File: config.mk
export PLATFORM = ihp-sg13g2
export DESIGN_NAME = acc_mem_arbiter
export DESIGN_NICKNAME = d
export VERILOG_FILES = /design/src/rtl/acc_pkg.sv /design/src/rtl/acc_arb_pick.sv /design/src/rtl/acc_mem_arbiter.sv
export SDC_FILE = /design/constraint.sdc
export NUM_CORES = 1
export LEC_CHECK = 0
export BUFFER_PORTS_ARGS = -buffer_cell sg13g2_buf_2
export CAP_MARGIN = 20
export CORE_AREA = 20 20 169 172
export CTS_CLUSTER_SIZE = 7
export DETAILED_ROUTE_END_ITERATION = 6
export DIE_AREA = 0 0 189 192
export PLACE_DENSITY = 0.55
export SLEW_MARGIN = 20
export SYNTH_ARGS = -nofsm -noshare
export SYNTH_HDL_FRONTEND = slang
export SYNTH_SLANG_ARGS = --single-unit
export TNS_END_PERCENT = 10
File: constraint.sdc
create_clock -name CLK -period 1 [get_ports CLK]
set_clock_uncertainty 0.15 [all_clocks]
set_input_delay 0.2 -clock CLK [delete_from_list [all_inputs] [get_ports CLK]]
set_output_delay 0.2 -clock CLK [all_outputs]
set_load 0.05 [all_outputs]
File: src/rtl/acc_pkg.sv
// Shared definitions for the accelerator memory arbiter.
//   ACC_DATA_WIDTH / ACC_ADDR_WIDTH : default memory word and address widths
//   acc_state_e                     : arbiter FSM state encoding
package acc_pkg;

    localparam int unsigned ACC_DATA_WIDTH = 16;
    localparam int unsigned ACC_ADDR_WIDTH = 10;

    typedef enum logic [1:0] {
        IDLE   = 2'd0,
        ACCESS = 2'd1,
        RDWAIT = 2'd2
    } acc_state_e;

endpackage

File: src/rtl/acc_arb_pick.sv
// Winner selection for the CPU/IO memory arbiter.
//   i_clk, i_rst_n : clock, asynchronous active-low reset
//   i_cpu_req      : CPU request
//   i_io_req       : IO request
//   i_arb          : an arbitration decision is being taken this cycle
//   o_pick_io      : 1 = IO wins, 0 = CPU wins (only meaningful with a request)
// Build option: ACC_ARB_STARVE_GUARD_EN enables the IO starvation counter;
// without it the CPU has strict priority.
module acc_arb_pick #(
    parameter int unsigned STARVE_LIMIT = 4
) (
    input  logic i_clk,
    input  logic i_rst_n,
    input  logic i_cpu_req,
    input  logic i_io_req,
    input  logic i_arb,
    output logic o_pick_io
);

`ifdef ACC_ARB_STARVE_GUARD_EN
    // Extra headroom keeps the width non-zero even for a limit of 0.
    localparam int unsigned CNT_W = $clog2(STARVE_LIMIT + 2);

    logic [CNT_W-1:0] r_cnt;
    logic             w_starved;

    assign w_starved = (r_cnt == CNT_W'(STARVE_LIMIT));
    assign o_pick_io = i_io_req & (~i_cpu_req | w_starved);

    // Counts CPU wins while IO is waiting; cannot exceed the limit because
    // reaching it hands the next decision to IO, which clears it.
    always_ff @(posedge i_clk or negedge i_rst_n) begin
        if (!i_rst_n) begin
            r_cnt <= '0;
        end else if (!i_io_req) begin
            r_cnt <= '0;
        end else if (i_arb) begin
            r_cnt <= o_pick_io ? '0 : r_cnt + CNT_W'(1);
        end
    end
`else
    logic w_unused;

    assign o_pick_io = i_io_req & ~i_cpu_req;
    assign w_unused  = i_clk ^ i_rst_n ^ i_arb ^ (^STARVE_LIMIT);
`endif

endmodule

File: src/rtl/acc_mem_arbiter.sv
// Two-requester (CPU, IO) arbiter in front of a synchronous-read memory.
//   CLK, Reset                  : clock (rising edge), async active-low reset
//   cpu_* / io_*                : req, we, addr, wdata in; gnt, rvalid, rdata out
//   mem_addr, mem_data, mem_we  : registered memory drive, valid in ACCESS
//   mem_q                       : memory read data, one cycle after the address
//   busy                        : FSM is not IDLE
// Build option: ACC_ARB_STARVE_GUARD_EN (see acc_arb_pick).
module acc_mem_arbiter
    import acc_pkg::*;
#(
    parameter int unsigned DATA_WIDTH   = ACC_DATA_WIDTH,
    parameter int unsigned ADDR_WIDTH   = ACC_ADDR_WIDTH,
    parameter int unsigned STARVE_LIMIT = 4
) (
    input  logic                  CLK,
    input  logic                  Reset,
    input  logic                  cpu_req,
    input  logic                  cpu_we,
    input  logic [15:0]           cpu_addr,
    input  logic [15:0]           cpu_wdata,
    output logic                  cpu_gnt,
    output logic                  cpu_rvalid,
    output logic [15:0]           cpu_rdata,
    input  logic                  io_req,
    input  logic                  io_we,
    input  logic [15:0]           io_addr,
    input  logic [15:0]           io_wdata,
    output logic                  io_gnt,
    output logic                  io_rvalid,
    output logic [15:0]           io_rdata,
    output logic [ADDR_WIDTH-1:0] mem_addr,
    output logic [DATA_WIDTH-1:0] mem_data,
    output logic                  mem_we,
    input  logic [DATA_WIDTH-1:0] mem_q,
    output logic                  busy
);

    acc_state_e            r_state;
    acc_state_e            w_state_nxt;
    logic                  r_win_io;
    logic [ADDR_WIDTH-1:0] r_mem_addr;
    logic [DATA_WIDTH-1:0] r_mem_data;
    logic                  r_mem_we;
    logic [15:0]           r_cpu_rdata;
    logic [15:0]           r_io_rdata;
    logic                  w_any_req;
    logic                  w_load;
    logic                  w_pick_io;
    logic [15:0]           w_q;
    logic                  w_unused_addr;

    assign w_any_req     = cpu_req | io_req;
    assign w_q           = 16'(mem_q);
    // Upper address bits are deliberately dropped.
    assign w_unused_addr = ^{cpu_addr[15:ADDR_WIDTH], io_addr[15:ADDR_WIDTH]};

    acc_arb_pick #(
        .STARVE_LIMIT (STARVE_LIMIT)
    ) u_pick (
        .i_clk     (CLK),
        .i_rst_n   (Reset),
        .i_cpu_req (cpu_req),
        .i_io_req  (io_req),
        .i_arb     (w_load),
        .o_pick_io (w_pick_io)
    );

    always_comb begin
        w_state_nxt = r_state;
        case (r_state)
            IDLE:    if (w_any_req) w_state_nxt = ACCESS;
            ACCESS:  w_state_nxt = r_mem_we ? IDLE : RDWAIT;
            RDWAIT:  w_state_nxt = w_any_req ? ACCESS : IDLE;
            default: w_state_nxt = IDLE;
        endcase
    end

    // An arbitration happens on every entry into ACCESS.
    assign w_load = (w_state_nxt == ACCESS) && (r_state != ACCESS);

    always_ff @(posedge CLK or negedge Reset) begin
        if (!Reset) begin
            r_state     <= IDLE;
            r_win_io    <= 1'b0;
            r_mem_addr  <= '0;
            r_mem_data  <= '0;
            r_mem_we    <= 1'b0;
            r_cpu_rdata <= '0;
            r_io_rdata  <= '0;
        end else begin
            r_state <= w_state_nxt;
            if (w_load) begin
                r_win_io   <= w_pick_io;
                r_mem_addr <= w_pick_io ? ADDR_WIDTH'(io_addr) : ADDR_WIDTH'(cpu_addr);
                r_mem_data <= w_pick_io ? DATA_WIDTH'(io_wdata) : DATA_WIDTH'(cpu_wdata);
                r_mem_we   <= w_pick_io ? io_we : cpu_we;
            end else begin
                r_mem_we   <= 1'b0;
            end
            if (cpu_rvalid) r_cpu_rdata <= w_q;
            if (io_rvalid)  r_io_rdata  <= w_q;
        end
    end

    assign busy       = (r_state != IDLE);
    assign cpu_gnt    = (r_state == ACCESS) && !r_win_io;
    assign io_gnt     = (r_state == ACCESS) && r_win_io;
    assign cpu_rvalid = (r_state == RDWAIT) && !r_win_io;
    assign io_rvalid  = (r_state == RDWAIT) && r_win_io;
    // Read data is live from memory during the rvalid pulse, then held.
    assign cpu_rdata  = cpu_rvalid ? w_q : r_cpu_rdata;
    assign io_rdata   = io_rvalid ? w_q : r_io_rdata;
    assign mem_addr   = r_mem_addr;
    assign mem_data   = r_mem_data;
    assign mem_we     = r_mem_we;

endmodule

==> results.cfg, run 1 <==
[status]
status = finished, violations left
failed_checks = hold timing, fanout limit, setup timing

[sta]
worst_pin_slew_ns = 0.168
rsz0062_at_grt = yes
fin_crit_sh_pct = 150
fin_crit_ns = 1.50
hold_viol_final = 7
drv_fanout = 1
final-setup-viol-count = 89
final_max_slew_viol_count = 0
relSlewSlack_pct = 93.3
worst_slack_ns = -0.496
clock.fmax_mhz = 669
whs_ns = -0.0131

[synthesis]
synth_area_um2 = 5010
synth_comb_area_leader = compound AO/OA/AOI/OAI gates
muxShareOfSynthArea_pct = 11.6
ys_ff_latch = 62
synthSimpleGateAreaFrac_pct = 10.9
synth_most_common_cell = dfrbpq_1
synth_cells = 235
yosys_warnings = 1
avgSynthCellArea_um2 = 21.3
synth_common_cells = dfrbpq_1, a22oi_1, mux2_1, nor2b_1, nand2_1
synthFlopType = dfrbpq_1
synth_top_area_share_pct = 60.6
synth-compound-area-share_pct = 11.7
yosys.area.top_type = dfrbpq_1
synthXorXnorAreaFrac_pct = 0
synth_cell_types = 18
synth_area_leaders = dfrbpq_1, mux2_1, a22oi_1
synth-seq-area-share_pct = 60.6
synth_nets = 321

[placement]
post-place-ws_ns = -0.249
numPortBuffers = 137
dp_hpwl_um = 10600
gp_congestion = 0.575

[cts]
clock-sinks = 62
clk_latency_ns = 0.29
h-tree-depth = 4
cts_tree = built
clk_path_buf_depth = 2
cts_buffers = 17
hold_buffers = 30
clockRootBuffer = buf_8
clk_pin_slew_ns = 0.03

[power_and_ir_drop]
peakVddDrop_mv = 17.7
combPwrFrac_pct = 37.8
power_density_nw_per_um2 = 1420
power.internal_w = 0.00943
switching_share_pct = 27.6
p_seq_share_pct = 36.9
clock_power_share_pct = 25.3
leakage_nw = 911
p_switching_w = 0.00359
finalPower_w = 0.0130

[floorplanning]
dieArea_um2 = 36300
die_w_um = 189
taps = 0
io_pins = 150
core_area_um2 = 21900
initial_core_util_pct = 22.8
num_rows = 39
die_y_um = 192

[worst_setup_path]
cp.arrival_ns = 1.15
crit_type = reg -> out
start_kind = register
rrSetupSlack_ns = -0.21
cp-end-kind = primary output
worstPathRequired_ns = 0.65
crit_path_max_fanout = 8

[route]
num_vias = 2629
first_iter_violations = 134
viasPerCell = 5.39
wl_per_cell_um = 29.2
drc = 0
wirelength_um = 14200
drtAntennaViolNets = 0
drt-pass1-iter-count = 4

[finish]
antenna_cells = 0
fillers = 1282
area_growth_pct = 82.6
layout-drive-gt1-share_pct = 48.6
nets = 574

[worst_hold_path]
hp-class = in -> reg

[global_routing]
antenna_found_initial = 0
grt_pass1_vias = 2846
grt_max_degree = 17
grt_usage_pct = 5.22
grt-ovfl-total = 0
grt_pass1_wl_um = 20600

[job]
maxCapViolations = 0
## metrics by stage
step,cell area (µm²),TNS [ns],cells,utilization [%]
finish,9150,-20.20,488,41.7
detailed placement,6790,-12.98,422,31.0
global route,9150,-24.38,488,41.7
CTS,8800,-19.73,479,40.1
floorplan,5050,-7.67,235,-
global placement,6790,-12.55,422,31.0
## flip-flops by register name (all words and copies together) (netlist names)
register     count
r_state          2
r_io_rdata      16
r_win_io         1
r_cpu_rdata     16
mem_we           1
mem_addr        10
mem_data        16
## routing by layer
metal / up-vias / track usage, % / wire length (µm)
Metal1: 1392 / - / -
Metal2: 1206 / 12.9 / 7910
Metal3: 31 / 8.28 / 6160
Metal4: 0 / 0.250 / 163
Metal5: - / 0 / 0
## layout by cell type (no fill, tap or decap), drive strengths merged
cell type / n
buf: 240
nand2: 27
mux2: 32
dfrbpq: 62
nor2b: 29
nor2: 6
a21oi: 1
nand2b: 2
or2: 1
and2: 1
inv: 4
dlygate4sd3: 30
a22oi: 53
## kinds of logic (layout without fill, tap and decap cells)
group	after synthesis	in the layout
mux	32	32
buf+inv	21	274
flops	62	62
compound gates	54	54
simple gates	66	66
## power groups by stage
stage	Combinational (W)	Clock (W)	Sequential [W]
after floorplan	0.00195	0	0.00504
after global placement	0.00348	0	0.00474
after detailed placement	0.00350	0	0.00474
after CTS	0.00462	0.00335	0.00475
after global routing	0.00516	0.00346	0.00486
final	0.00492	0.00329	0.00481
## final timing paths
check                      cells past startpoint                  from                  endpoint
min                                            2              mem_q[3]  r_cpu_rdata[3]$_DFF_PN0_
max                                            6  r_state[1]$_DFF_PN0_             cpu_rdata[14]
min in group asynchronous                      2                 Reset   mem_data[9]$_DFFE_PN0P_
min reg2reg                                    1      mem_we$_DFF_PN0_      r_state[1]$_DFF_PN0_
max in group asynchronous                      3                 Reset  r_io_rdata[15]$_DFF_PN0_
max reg2reg                                    8  r_state[1]$_DFF_PN0_  r_cpu_rdata[2]$_DFF_PN0_
## layout make-up
class | count | area (µm²) | share of cell area (%)
Inverter | 2 | 12.7 | 0.139
Multi-Input combinational cell | 152 | 1750 | 19.1
Timing Repair Buffer | 253 | 3550 | 38.8
Clock buffer | 17 | 749 | 8.19
Sequential cell | 62 | 3080 | 33.6
Clock inverter | 2 | 10.9 | 0.119
## what timing repair did
item,CTS,global route
setup buffers,8,9
setup endpoints to repair,106,120
endpoints found under the hold margin,39,10
resized for setup,107,54
pin swaps,1,1
cloned,0,0
## worst max-delay path, cell delays in order, from the launching register on
cell and delay, ns:
dfrbpq_1 0.18, nor2b_2 0.12, and2_1 0.11, buf_8 0.09
buf_16 0.08, mux2_1 0.17, buf_4 0.11
Note: power is estimated with default switching activity, not from simulation.
==> inputs of run 2 (changes only) <==
PLACE_DENSITY = 0.54   (was 0.55)
clock period = 1.6 ns   (was 1 ns; I/O delays follow)
==> run 2 against run 1 <==
The run ends with fanout limit, setup timing unresolved. Critical path type unchanged. Cell count decreased by 14%. Sequential power fell by 39%. Critical endpoint is now cpu_rdata[15]. Clock power shrank 38%. Global-route usage is 0.36 points lower. Non-clock buffer count is 67 lower. Critical path depth decreased by 1. Wire length decreased by 8.9%. Via count shrank 7.0%.
==> results.cfg, run 2 (same netlist as run 1, synthesis figures left out) <==
[sta]
hold_viol_final = 0
fin_crit_sh_pct = 102
final_max_slew_viol_count = 0
final-setup-viol-count = 15
fin_crit_ns = 1.63
relSlewSlack_pct = 85.3
drv_fanout = 1
rsz0062_at_grt = yes
tns_ns = -0.185
clock.fmax_mhz = 615
worst_pin_slew_ns = 0.368
worst_slack_ns = -0.0258

[worst_setup_path]
cp.arrival_ns = 1.16
reg2reg_from = r_state[0]$_DFF_PN0_
crit_type = reg -> out
r2r_end = mem_data[6]$_DFFE_PN0P_
worstPathRequired_ns = 1.13
crit_path_max_fanout = 8
cp-end-kind = primary output
rr_worst_depth = 7
start_kind = register
rrSetupSlack_ns = 0.36

[global_routing]
grt_max_degree = 17
grt-ovfl-total = 0
grt_pass1_vias = 2651
grt_usage_pct = 4.86
grt_pass1_wl_um = 19300
antenna_found_initial = 0

[floorplanning]
taps = 0
dieArea_um2 = 36300
initial_core_util_pct = 22.8
die_w_um = 189
core_area_um2 = 21900
die_y_um = 192
io_pins = 150
num_rows = 39

[worst_hold_path]
min_path_cells = 3
hp-class = in -> reg
min_to = mem_data[7]$_DFFE_PN0P_
min_from = cpu_wdata[7]

[power_and_ir_drop]
power_density_nw_per_um2 = 985
peakVddDrop_mv = 4.87
leakage_nw = 964

[placement]
gp_congestion = 0.568
dp_hpwl_um = 10400
numPortBuffers = 137
post-place-ws_ns = 0.121

[finish]
fillers = 1380
nets = 507
final_common_cell = buf_2
antenna_cells = 0
area_growth_pct = 52.2
layout_common_cells = buf_2, dfrbpq_1, a22oi_1, buf_1, mux2_1
layout-drive-gt1-share_pct = 42.0

[route]
wirelength_um = 13000
drc = 0
num_vias = 2446
wl_metal4_um = 222
wl_per_cell_um = 30.8
metal3_length_um = 6060
first_iter_violations = 72
drtAntennaViolNets = 0
viasPerCell = 5.81
drt-pass1-iter-count = 4
metal2Wirelength_um = 6680

[cts]
clk_pin_slew_ns = 0.03
clk_latency_ns = 0.29
h-tree-depth = 4
cts_buffers = 17
clockRootBuffer = buf_8
clock-sinks = 62
cts_tree = built
hold_buffers = 0
clk_path_buf_depth = 2

[job]
maxCapViolations = 0

[status]
failed_checks = fanout limit, setup timing
status = finished, violations left
-- run 2: metal layers --
layer	global-route usage [%]	up-vias	share of wire [%]
Metal1	-	1266	-
Metal2	11.6	1131	52
Metal3	8.23	49	47
Metal4	0.0374	0	1.7
Metal5	0	-	0
-- run 2: final cells by class --
| cell class | instances | area (µm²) | area share, % |
|---|---|---|---|
| clock inverter | 2 | 10.9 | 0.143 |
| inverter | 2 | 10.9 | 0.143 |
| timing repair buffer | 186 | 2080 | 27.3 |
| clock buffer | 17 | 749 | 9.83 |
| sequential | 62 | 3040 | 39.8 |
| multi-input combinational | 152 | 1730 | 22.7 |
-- run 2: worst max-delay path by stage --
stage	startpoint	to	slack [ns]	cells past startpoint
floorplan	r_state[0]$_DFF_PN0_	cpu_gnt	0.22	5
global placement	r_state[1]$_DFF_PN0_	cpu_rdata[1]	0.15	5
detailed placement	r_state[1]$_DFF_PN0_	cpu_rdata[4]	0.12	5
CTS	r_state[1]$_DFF_PN0_	cpu_rdata[1]	-0.06	5
global route	r_state[1]$_DFF_PN0_	cpu_rdata[15]	-0.11	5
finish	r_state[1]$_DFF_PN0_	cpu_rdata[15]	-0.03	5
-- run 2: report_power, final --
part	switching (W)	internal [W]	total, W
registers	0.000132	0.00282	0.00295
clock network	0.000551	0.00149	0.00205
logic	0.00144	0.00108	0.00252
-- run 2: what timing repair did --
item,4_1_cts,5_1_grt
setup buffers,6,2
hold endpoints to repair,0,0
pin swaps,2,0
cloned,0,0
resized for setup,51,16
setup endpoints to repair,32,32
-- run 2: critical path: stages (launching register included) --
cell and delay (ns):
dfrbpq_1 0.18, nor2b_2 0.12, and2_2 0.16, buf_8 0.11
mux2_1 0.19, buf_8 0.11
-- run 2: metrics by stage --
step	area (µm²)	total power, W	util [%]	hold WS (ns)	cells
2_1_floorplan	5010	0.00433	-	0.154	235
3_3_place_gp	6370	0.00498	29.0	0.0893	394
3_5_place_dp	6370	0.00500	29.0	0.0903	394
4_1_cts	7520	0.00746	34.3	0.0501	419
5_1_grt	7630	0.00778	34.8	0.0561	421
6_report	7630	0.00751	34.8	0.0708	421
